--- config.mk ---
export PLATFORM = asap7
export DESIGN_NAME = ambient_light_conditioner
export DESIGN_NICKNAME = d
export VERILOG_FILES = /design/src/rtl/ambient_light_conditioner.sv
export SDC_FILE = /design/constraint.sdc
export NUM_CORES = 1
export LEC_CHECK = 0
export BUFFER_PORTS_ARGS = -buffer_cell BUFx2_ASAP7_75t_R
export CAP_MARGIN = 0
export CORE_MARGIN = 1
export CORE_UTILIZATION = 53
export CORNER = TC
export CTS_CLUSTER_SIZE = 12
export DETAILED_ROUTE_END_ITERATION = 6
export PLACE_DENSITY = 0.69
export REMOVE_ABC_BUFFERS = 1
export SYNTH_ARGS = -nofsm -noshare
export SYNTH_HDL_FRONTEND = slang
export SYNTH_SLANG_ARGS = --single-unit
--- constraint.sdc ---
# times in ps, capacitances in fF
create_clock -name clk_in -period 511 [get_ports clk_in]
set_input_delay 51.1 -clock clk_in [delete_from_list [all_inputs] [get_ports clk_in]]
set_output_delay 51.1 -clock clk_in [all_outputs]
set_load 5 [all_outputs]
--- src/rtl/ambient_light_conditioner.sv ---
// Ambient-light front end: sliding-window average, hysteresis with persistence,
// and a sample watchdog that forces a fail-safe night indication.
module ambient_light_conditioner #(
   parameter int unsigned DATA_W    = 8,
   parameter int unsigned AVG_LOG2  = 2,
   parameter int unsigned DARK_TH   = 60,
   parameter int unsigned BRIGHT_TH = 100,
   parameter int unsigned HOLD_CNT  = 8,
   parameter int unsigned TIMEOUT   = 1000000,
   parameter int unsigned WD_W      = 20
) (
   input  logic              clk_in,
   input  logic              reset,
   input  logic [DATA_W-1:0] adc_data,
   input  logic              adc_valid,
   output logic              light_sensor,
   output logic [DATA_W-1:0] avg_level,
   output logic              avg_valid,
   output logic              state_change,
   output logic              sensor_fault
);

   localparam int unsigned DEPTH  = 1 << AVG_LOG2;
   localparam int unsigned SUM_W  = DATA_W + AVG_LOG2;
   localparam int unsigned FILL_W = AVG_LOG2 + 1;
   localparam int unsigned HOLD_W = $clog2(HOLD_CNT + 1);

   typedef enum logic [2:0] {StDay, StDuskPend, StNight, StDawnPend, StFault} state_e;

   logic [DATA_W-1:0] win_q [DEPTH];
   logic [SUM_W-1:0]  sum_q, sum_nxt;
   logic [FILL_W-1:0] fill_q;
   logic              fill_last;
   logic              eval_q;
   logic [WD_W-1:0]   wd_q, wd_d;
   logic              timeout_hit;
   logic [HOLD_W-1:0] hold_q, hold_d, hold_inc;
   state_e            state_q, state_d;
   logic              fault_d, light_d, dark, bright;

   assign sum_nxt   = sum_q + SUM_W'(adc_data) - SUM_W'(win_q[DEPTH-1]);
   assign fill_last = (fill_q == FILL_W'(DEPTH - 1));

   // A sample on the same cycle the count would reach TIMEOUT keeps the sensor alive.
   assign timeout_hit = !adc_valid && (wd_q == WD_W'(TIMEOUT - 1));

   always_comb begin
      wd_d = wd_q;
      if (adc_valid) begin
         wd_d = '0;
      end else if (wd_q != WD_W'(TIMEOUT)) begin
         wd_d = wd_q + WD_W'(1);
      end
   end

   always_ff @(posedge clk_in or negedge reset) begin
      if (!reset) begin
         wd_q <= '0;
      end else begin
         wd_q <= wd_d;
      end
   end

   always_ff @(posedge clk_in or negedge reset) begin
      if (!reset) begin
         for (int i = 0; i < DEPTH; i++) win_q[i] <= '0;
         sum_q     <= '0;
         fill_q    <= '0;
         avg_valid <= 1'b0;
         avg_level <= '0;
         eval_q    <= 1'b0;
      end else if (timeout_hit) begin
         for (int i = 0; i < DEPTH; i++) win_q[i] <= '0;
         sum_q     <= '0;
         fill_q    <= '0;
         avg_valid <= 1'b0;
         avg_level <= '0;
         eval_q    <= 1'b0;
      end else begin
         eval_q <= adc_valid && (avg_valid || fill_last);
         if (adc_valid) begin
            win_q[0] <= adc_data;
            for (int i = 1; i < DEPTH; i++) win_q[i] <= win_q[i-1];
            sum_q     <= sum_nxt;
            avg_level <= sum_nxt[SUM_W-1:AVG_LOG2];
            if (!avg_valid) begin
               fill_q    <= fill_q + FILL_W'(1);
               avg_valid <= fill_last;
            end
         end
      end
   end

   assign dark     = (avg_level < DATA_W'(DARK_TH));
   assign bright   = (avg_level > DATA_W'(BRIGHT_TH));
   assign hold_inc = (hold_q == HOLD_W'(HOLD_CNT)) ? hold_q : hold_q + HOLD_W'(1);

   always_comb begin
      state_d = state_q;
      hold_d  = hold_q;
      fault_d = sensor_fault;
      if (timeout_hit) begin
         state_d = StFault;
         hold_d  = '0;
         fault_d = 1'b1;
      end else if (eval_q) begin
         unique case (state_q)
            StDay: begin
               if (dark) begin
                  state_d = (HOLD_CNT == 1) ? StNight : StDuskPend;
                  hold_d  = (HOLD_CNT == 1) ? '0 : HOLD_W'(1);
               end
            end
            StDuskPend: begin
               if (!dark) begin
                  state_d = StDay;
                  hold_d  = '0;
               end else if (hold_inc == HOLD_W'(HOLD_CNT)) begin
                  state_d = StNight;
                  hold_d  = '0;
               end else begin
                  hold_d = hold_inc;
               end
            end
            StNight: begin
               if (bright) begin
                  state_d = (HOLD_CNT == 1) ? StDay : StDawnPend;
                  hold_d  = (HOLD_CNT == 1) ? '0 : HOLD_W'(1);
               end
            end
            StDawnPend: begin
               if (!bright) begin
                  state_d = StNight;
                  hold_d  = '0;
               end else if (hold_inc == HOLD_W'(HOLD_CNT)) begin
                  state_d = StDay;
                  hold_d  = '0;
               end else begin
                  hold_d = hold_inc;
               end
            end
            StFault: begin
               // Refilled window: resume from the safe side without a visible toggle.
               state_d = StNight;
               hold_d  = '0;
               fault_d = 1'b0;
            end
            default: begin
               state_d = StDay;
               hold_d  = '0;
            end
         endcase
      end
      light_d = (state_d == StNight) || (state_d == StDawnPend) || (state_d == StFault);
   end

   always_ff @(posedge clk_in or negedge reset) begin
      if (!reset) begin
         state_q      <= StDay;
         hold_q       <= '0;
         light_sensor <= 1'b0;
         state_change <= 1'b0;
         sensor_fault <= 1'b0;
      end else begin
         state_q      <= state_d;
         hold_q       <= hold_d;
         light_sensor <= light_d;
         state_change <= (light_d != light_sensor);
         sensor_fault <= fault_d;
      end
   end

endmodule

==> flow_summary.json, run 1 <==
{
  "outcome": "finished, final reports clean",
  "syn-cell-area_sq_um": 63.8,
  "end_kind": "register",
  "dr_wl_m4_um": 75,
  "clk_pin_slew_ps": 22,
  "die_area_sq_um": 168,
  "p_per_area_nw_per_um2": 10100,
  "cts.sinks": 77,
  "worstMarginPinSlew_ps": 161,
  "numCtsBuffers": 9,
  "path_class": "reg -> reg",
  "hold_viol": 0,
  "viasPerCell": 6.88,
  "ant_nets": 0,
  "routedWlPerCell_um": 1.75,
  "ys_seq_elements": 77,
  "antennaDiodeCount": 0,
  "grt_pass1_wl_mm": 1.77,
  "htreeDepth": 3,
  "period_share_pct": 90.3,
  "relSlewSlack_pct": 49.8,
  "ys.flop_type": "DFFASRHQNx1",
  "grtUsageTotal_pct": 8.08,
  "syn-mean-instance-area_sq_um": 0.150,
  "synth_async_sr_flop_share_pct": 100,
  "ir_drop_mv": 6.43,
  "seq_area_frac_synth_pct": 45.8,
  "root_buffer": "BUFx4",
  "start_util_pct": 54.1,
  "cts_tree": "built",
  "grt_overflow": 0,
  "ys_types": 36,
  "setup_ws_ps": 49.8,
  "port_buffers": 22,
  "grt_max_degree": 49,
  "cts_setup_buffers": 0,
  "p_total_mw": 0.726,
  "area_growth_pct": 12.2,
  "crit_arrival_ps": 508,
  "fp.dieW_um": 13.0,
  "route.m3.wl_um": 548,
  "m2_length_um": 401,
  "wirelength_mm": 1.05,
  "core_sq_um": 118,
  "routabilityCongestion": 0.548,
  "cts_buffer_depth": 2,
  "cts-resized-gates": 0,
  "worstPathRequired_ps": 557,
  "remaining_drc_errors": 0,
  "drv_cap": 0,
  "first_iter_violations": 141,
  "yosysWarningCount": 1,
  "start_kind": "register",
  "tns_ps": 0,
  "drv_slew": 0,
  "path_max_fanout": 2,
  "pin_count": 23,
  "hold_buffers": 0,
  "insertion_delay_ps": 63,
  "place_ws_ps": 49.6,
  "clock_skew_ps": 3.78,
  "hp-class": "in -> async",
  "firstDrtPassIters": 4,
  "layout_min_cycle_time_ps": 461,
  "final_nets": 535,
  "rsz0062_at_grt": "no",
  "layout-drive-gt1-share_pct": 21.7,
  "die_h_um": 13.0,
  "utilization_pct": 60.8,
  "route.vias.total": 4128,
  "num_rows": 40,
  "synth_cells": 426,
  "grt_pass1_vias": 3790,
  "p_leak_nw": 43.6,
  "max_freq_mhz": 2170,
  "setup-violations-final": 0,
  "dp_hpwl_um": 728
}
-- layout make-up --
cell class / count / area [sq um]
Clock buffer: 14 / 1.75
Clock inverter: 2 / 0.146
Timing Repair Buffer: 29 / 2.22
Inverter: 46 / 2.03
Fill cell: 628 / 46.2
Sequential cell: 77 / 29.2
Multi-Input combinational cell: 275 / 30.5
Tie cell: 77 / 3.37
Tap cell: 80 / 2.33
-- synthesized netlist by cell type (9+ instances only) --
| cell type | n | area share [%] |
|---|---|---|
| OR3x1 | 49 | 6.7 |
| BUFx2 | 26 | 3.0 |
| NOR2x1 | 12 | 1.6 |
| AND2x2 | 14 | 1.9 |
| XOR2x2 | 11 | 2.8 |
| DFFASRHQNx1 | 77 | 46 |
| AO21x1 | 16 | 2.2 |
| OA21x2 | 11 | 1.8 |
| XNOR2x2 | 9 | 2.3 |
| OAI21x1 | 45 | 8.2 |
| NAND2x1 | 14 | 1.9 |
| AND4x1 | 10 | 1.6 |
| INVx1 | 46 | 3.2 |
| AND3x1 | 23 | 3.2 |
| FAx1 | 9 | 2.9 |
-- report_power, final --
group          switching (mW)  total (mW)  internal, mW
logic                   0.182       0.369         0.187
registers              0.0452       0.232         0.187
clock network          0.0600       0.124        0.0644
-- through the flow --
| stage | std cells | hold slack, ps | cell area, sq um |
|---|---|---|---|
| 6_report | 600 | 12.6 | 71.6 |
| 5_1_grt | 600 | 9.65 | 71.6 |
| 4_1_cts | 600 | 11.0 | 71.6 |
| 3_5_place_dp | 584 | 55.0 | 69.7 |
| 3_3_place_gp | 584 | 54.7 | 69.7 |
| 2_1_floorplan | 475 | 29.9 | 65.1 |
-- routing by layer --
layer	vias to the layer above	share of wire, %	global-route usage, %
M7	-	0	0
M6	0	0	0
M5	0	2.5	2.30
M4	32	7.1	1.96
M3	202	52	16.6
M2	2346	38	18.8
M1	1548	-	-
-- placed cells by master, fill, tap and decap left out, drive strengths merged --
cell type   n
OR3        49
FA          9
OR4         4
XOR2       11
TIEHI      77
OAI22       1
INV        48
AO211       3
OA22        2
AOI211      3
AO32        2
NOR3        1
AOI21       2
AND3       23
OA31        1
OR5         3
DFFASRHQN  77
XNOR2       9
AND4       10
OAI21      45
AND5        2
OR2         8
AO221       4
OA21       11
OA211       5
BUF        43
MAJ         2
AO21       16
AO22        6
AND2       15
NAND2      14
AOI22       1
NOR2       12
AOI221      1
-- cell families (layout without fill, tap and decap cells) --
kind of cell | count (synthesis) | count (layout) | share of synthesized area [%]
DFF | 77 | 77 | 45.8
xor gates and xnor gates | 20 | 20 | 5.03
and+or+nand+nor | 141 | 141 | 20.1
AOI/OAI and AO/OA | 103 | 103 | 19.5
adders and majority gates | 11 | 11 | 3.29
other | 1 | 77 | 0.0686
buffers and inverters | 73 | 91 | 6.26
-- sequential cells by signal (all words and copies together), names as in the netlist --
name / cells
win_q: 32
wd_q: 20
avg_level: 8
hold_q: 4
fill_q: 3
state_q: 3
sum_q: 2
avg_valid: 1
eval_q: 1
light_sensor: 1
sensor_fault: 1
state_change: 1
-- final timing paths --
path	depth (start not counted)	to	startpoint	slack [ps]
worst min register to register	1	win_q[2]$_DFFE_PN0P_	win_q[10]$_DFFE_PN0P_	52
worst max-delay path	11	avg_level[7]$_DFFE_PN0P_	win_q[1]$_DFFE_PN0P_	50
min in group clk_in	3	win_q[31]$_DFFE_PN0P_	adc_data[7]	13
worst min-delay path	1	fill_q[2]$_DFFE_PN0P_	reset	13
worst max register to register	11	avg_level[7]$_DFFE_PN0P_	win_q[1]$_DFFE_PN0P_	50
max in group asynchronous	2	avg_level[2]$_DFFE_PN0P_	reset	371
-- critical path, stage by stage (launching register included) --
cell         delay [ps]
DFFASRHQNx1          73
FAx1                 80
FAx1                 44
INVx1                20
FAx1                 33
AO21x1               28
AO221x1              33
AND2x2               25
AO21x1               23
AND4x1               37
OA211x2              29
AO221x1              20
Note: power is estimated with default switching activity, not from simulation.
==> inputs of run 2 (changes only) <==
- REMOVE_ABC_BUFFERS: 1 -> unset
==> flow_summary.json, run 2 (synthesis gave the netlist of run 1 again) <==
{
  "max_freq_mhz": 2190,
  "path_buf_inv": 1,
  "numCtsBuffers": 9,
  "largestRegisters": "win_q: 32 flops, wd_q: 20 flops, avg_level: 8 flops",
  "worstMarginPinSlew_ps": 203,
  "timing.rr.end": "avg_level[7]$_DFFE_PN0P_",
  "hold_viol": 0,
  "pin_count": 23,
  "tns_ps": 0,
  "path_depth": 11,
  "worstPathRequired_ps": 557,
  "dpl_cell_area_sq_um": 69.7,
  "cts_tree": "built",
  "slowest_delay_ps": 79,
  "ir_drop_mv": 6.70,
  "first_iter_violations": 90,
  "grtUsageTotal_pct": 8.05,
  "cts.sinks": 77,
  "utilization_pct": 60.8,
  "grt_pass1_wl_mm": 1.75,
  "grt_max_degree": 78,
  "die_h_um": 13.0,
  "layout_min_cycle_time_ps": 456,
  "rr_startpoint": "win_q[1]$_DFFE_PN0P_",
  "area_growth_pct": 12.3,
  "insertion_delay_ps": 64,
  "firstDrtPassIters": 4,
  "startpoint": "win_q[1]$_DFFE_PN0P_",
  "num_rows": 40,
  "route.vias.total": 4178,
  "outcome": "finished, final reports clean",
  "crit_top_cell": "FAx1",
  "rsz0062_at_grt": "no",
  "routabilityCongestion": 0.530,
  "largest_reg_flops": 32,
  "setup_ws_ps": 54.5,
  "end_kind": "register",
  "routedWlPerCell_um": 1.75,
  "instances_no_fill": 599,
  "crit_chain": "FAx1 -> FAx1 -> INVx1 -> FAx1 -> AO21x1 -> AO221x1 -> AND2x2 -> AO21x1 -> AND4x1 -> OA211x2 -> AO221x1",
  "drv_cap": 0,
  "clk_pin_slew_ps": 23,
  "period_share_pct": 89.3,
  "p_leak_nw": 43.7,
  "cts_setup_buffers": 0,
  "drv_slew": 0,
  "clock_skew_ps": 4.33,
  "path_max_fanout": 2,
  "place_ws_ps": 53.2,
  "setup-violations-final": 0,
  "core_sq_um": 118,
  "p_per_area_nw_per_um2": 10100,
  "dpl.cell_count": 584,
  "cp_slowest_cell": "FAx1",
  "r2r_cells": 11,
  "cts-resized-gates": 0,
  "hp-class": "in -> async",
  "dp_hpwl_um": 727,
  "remaining_drc_errors": 0,
  "final_area_sq_um": 71.6,
  "largest-register": "win_q",
  "grt_pass1_vias": 3801,
  "htreeDepth": 3,
  "crit_end": "avg_level[7]$_DFFE_PN0P_",
  "critical_path.top_delay_family": "adder cells",
  "layout-drive-gt1-share_pct": 21.6,
  "r2r_slack_ps": 55,
  "wirelength_mm": 1.05,
  "port_buffers": 22,
  "mostFrequentLayoutCells": "77 x DFFASRHQNx1, 77 x TIEHIx1, 49 x OR3x1",
  "viasPerCell": 6.97,
  "final_nets": 535,
  "hold_buffers": 0,
  "fillers": 658,
  "cts_buffer_depth": 2,
  "fp.dieW_um": 13.0,
  "start_util_pct": 54.1,
  "grt_overflow": 0,
  "root_buffer": "BUFx4",
  "ant_nets": 0,
  "path_class": "reg -> reg",
  "relSlewSlack_pct": 36.7,
  "die_area_sq_um": 168,
  "crit_arrival_ps": 503,
  "start_kind": "register",
  "antennaDiodeCount": 0
}
==> run 2: cell type report <==
type                    count  area, sq um  share of cell area (%)
clock buffers              13         1.71                    2.38
clock inverters             2        0.146                   0.204
inverters                  46         2.03                    2.83
multi-input cells         275         30.5                    42.7
flip-flops and latches     77         29.2                    40.8
well taps                  80         2.33                    3.26
tie cells                  77         3.37                    4.70
repair buffers             29         2.27                    3.18
==> run 2: worst min path at each step <==
stage,to,slack (ps),cells after the start
2_1_floorplan,avg_level[0]$_DFFE_PN0P_,30,0
3_3_place_gp,win_q[19]$_DFFE_PN0P_,54,1
3_5_place_dp,win_q[21]$_DFFE_PN0P_,55,1
4_1_cts,win_q[24]$_DFFE_PN0P_,10,2
5_1_grt,win_q[24]$_DFFE_PN0P_,8,2
6_report,win_q[23]$_DFFE_PN0P_,3,2
==> run 2: where the power goes <==
part | total (mW) | switching (mW) | leakage [nW] | internal, mW
registers | 0.232 | 0.0446 | 12.7 | 0.187
logic | 0.369 | 0.182 | 28.6 | 0.187
clock network | 0.124 | 0.0599 | 2.39 | 0.0642
==> run 2: metrics by stage <==
step,power (mW),hold WS [ps]
6_report,0.725,3.41
2_1_floorplan,0.566,29.9
3_3_place_gp,0.600,54.5
5_1_grt,0.755,7.55
4_1_cts,0.728,10.3
3_5_place_dp,0.606,55.0
==> run 2: per-layer routing <==
layer	wire (um)	vias up	GRT usage, %
M1	-	1546	-
M2	425	2396	19.2
M3	519	212	15.6
M4	79	24	1.99
M5	25	0	3.06
M6	0	0	0
M7	0	-	0
==> inputs of run 3 (changes only) <==
- BUFFER_PORTS_ARGS: -buffer_cell BUFx2_ASAP7_75t_R -> -buffer_cell BUFx4_ASAP7_75t_R
- CORE_UTILIZATION: 53 -> 60
- PLACE_DENSITY: 0.69 -> 0.77
==> flow_summary.json, run 3 (synthesis gave the netlist of run 1 again) <==
{
  "outcome": "finished, final reports clean",
  "htreeDepth": 3,
  "worstMarginPinSlew_ps": 207,
  "place_ws_ps": 55.3,
  "largest-register": "win_q",
  "drv_slew": 0,
  "setup-violations-final": 0,
  "path_max_fanout": 2,
  "layout-drive-gt1-share_pct": 21.3,
  "r2r_slack_ps": 53,
  "relSlewSlack_pct": 35.3,
  "r2r_cells": 11,
  "whs_ps": 7.12,
  "largest_reg_flops": 32,
  "clock_skew_ps": 6.60,
  "routabilityCongestion": 0.540,
  "rr_startpoint": "win_q[1]$_DFFE_PN0P_",
  "crit_chain": "FAx1 -> FAx1 -> INVx1 -> FAx1 -> AO21x1 -> AO221x1 -> AND2x2 -> AO21x1 -> AND4x1 -> OA211x2 -> AO221x1",
  "p_leak_nw": 43.8,
  "cp_slowest_cell": "FAx1",
  "max_freq_mhz": 2190,
  "setup_ws_ps": 53.4,
  "grt_overflow": 0,
  "fp.dieW_um": 12.3,
  "final_nets": 533,
  "tns_ps": 0,
  "hold_buffers": 0,
  "pin_count": 23,
  "start_kind": "register",
  "grt_pass1_wl_mm": 1.71,
  "end_kind": "register",
  "grtUsageTotal_pct": 8.56,
  "path_class": "reg -> reg",
  "area_growth_pct": 11.8,
  "instances_no_fill": 591,
  "rsz0062_at_grt": "no",
  "hp-class": "in -> async",
  "grtUsagem3_pct": 16.8,
  "cts.sinks": 77,
  "layout_min_cycle_time_ps": 458,
  "dpl.cell_count": 576,
  "period_share_pct": 89.6,
  "first_iter_violations": 111,
  "remaining_drc_errors": 0,
  "mostFrequentLayoutCells": "77 x DFFASRHQNx1, 77 x TIEHIx1, 49 x OR3x1",
  "root_buffer": "BUFx2",
  "cts_setup_buffers": 0,
  "insertion_delay_ps": 65,
  "p_total_mw": 0.703,
  "die_h_um": 12.3,
  "crit_arrival_ps": 506,
  "dpl_cell_area_sq_um": 70.0,
  "port_buffers": 22,
  "firstDrtPassIters": 4,
  "hold_viol": 0,
  "ant_nets": 0,
  "timing.rr.end": "avg_level[7]$_DFFE_PN0P_",
  "largestRegisters": "win_q: 32 flops, wd_q: 20 flops, avg_level: 8 flops",
  "clk_pin_slew_ps": 35,
  "routedWlPerCell_um": 1.70,
  "core_sq_um": 102,
  "cts-resized-gates": 0,
  "dp_hpwl_um": 680,
  "utilization_pct": 69.6,
  "final_area_sq_um": 71.3,
  "start_util_pct": 62.2,
  "wirelength_mm": 1.00,
  "grt_pass1_vias": 3830,
  "grt_max_degree": 78,
  "crit_top_cell": "FAx1",
  "numCtsBuffers": 9,
  "slowest_delay_ps": 80,
  "antennaDiodeCount": 0,
  "cts_tree": "built",
  "ir_drop_mv": 4.73,
  "p_per_area_nw_per_um2": 9850,
  "grt-busiest-layer": "M2",
  "worstPathRequired_ps": 559,
  "drv_cap": 0,
  "die_area_sq_um": 152,
  "gr-usage-m4_pct": 2.21,
  "cts_buffer_depth": 2,
  "use_m2_pct": 20.7,
  "viasPerCell": 7.02,
  "num_rows": 37,
  "route.vias.total": 4151
}
## run 3: cell types whose count changed in the layout (fill, tap and decap cells not counted)
cell / delta
INVx3: -1
BUFx2: -10
BUFx4: +13
BUFx3: -2
BUFx8: +1
BUFx10: -3
## run 3: per-layer routing
metal | share of wire [%] | wire, um | vias up
M3 | 51 | 509 | 204
M5 | 2.0 | 20 | 0
M4 | 8.1 | 81 | 26
M1 | - | - | 1542
M2 | 39 | 392 | 2379
M7 | 0 | 0 | -
M6 | 0 | 0 | 0
## run 3: how the worst max path moves through the flow
stage	start	end	slack, ps	cells after the start
CTS	win_q[1]$_DFFE_PN0P_	avg_level[7]$_DFFE_PN0P_	51	11
floorplan	win_q[1]$_DFFE_PN0P_	avg_level[7]$_DFFE_PN0P_	83	11
finish	win_q[1]$_DFFE_PN0P_	avg_level[7]$_DFFE_PN0P_	53	11
global route	win_q[1]$_DFFE_PN0P_	avg_level[7]$_DFFE_PN0P_	33	11
global placement	adc_data[1]	avg_level[7]$_DFFE_PN0P_	64	12
detailed placement	adc_data[1]	avg_level[7]$_DFFE_PN0P_	55	12
## run 3: cell type report
class	instances	area, sq um
Timing Repair Buffer	27	2.74
Sequential cell	77	29.2
Inverter	46	2.03
Multi-Input combinational cell	275	30.5
Clock buffer	14	1.22
Tap cell	74	2.16
Clock inverter	1	0.0729
Tie cell	77	3.37
Fill cell	550	31.2
## run 3: critical path, delay by kind of cell, from the launching register on
kind,cells,cell delay [ps]
adder cells (fa/ha/maj),3,156
AO/OA/AOI/OAI,5,128
flip-flops,1,76
AND/OR/NAND/NOR,2,61
buffers and inverters,1,20
## run 3: power by group
part | internal (mW) | total [mW] | switching (mW)
combinational | 0.196 | 0.377 | 0.181
clock | 0.0372 | 0.0944 | 0.0573
sequential | 0.187 | 0.231 | 0.0449
total | 0.419 | 0.703 | 0.284
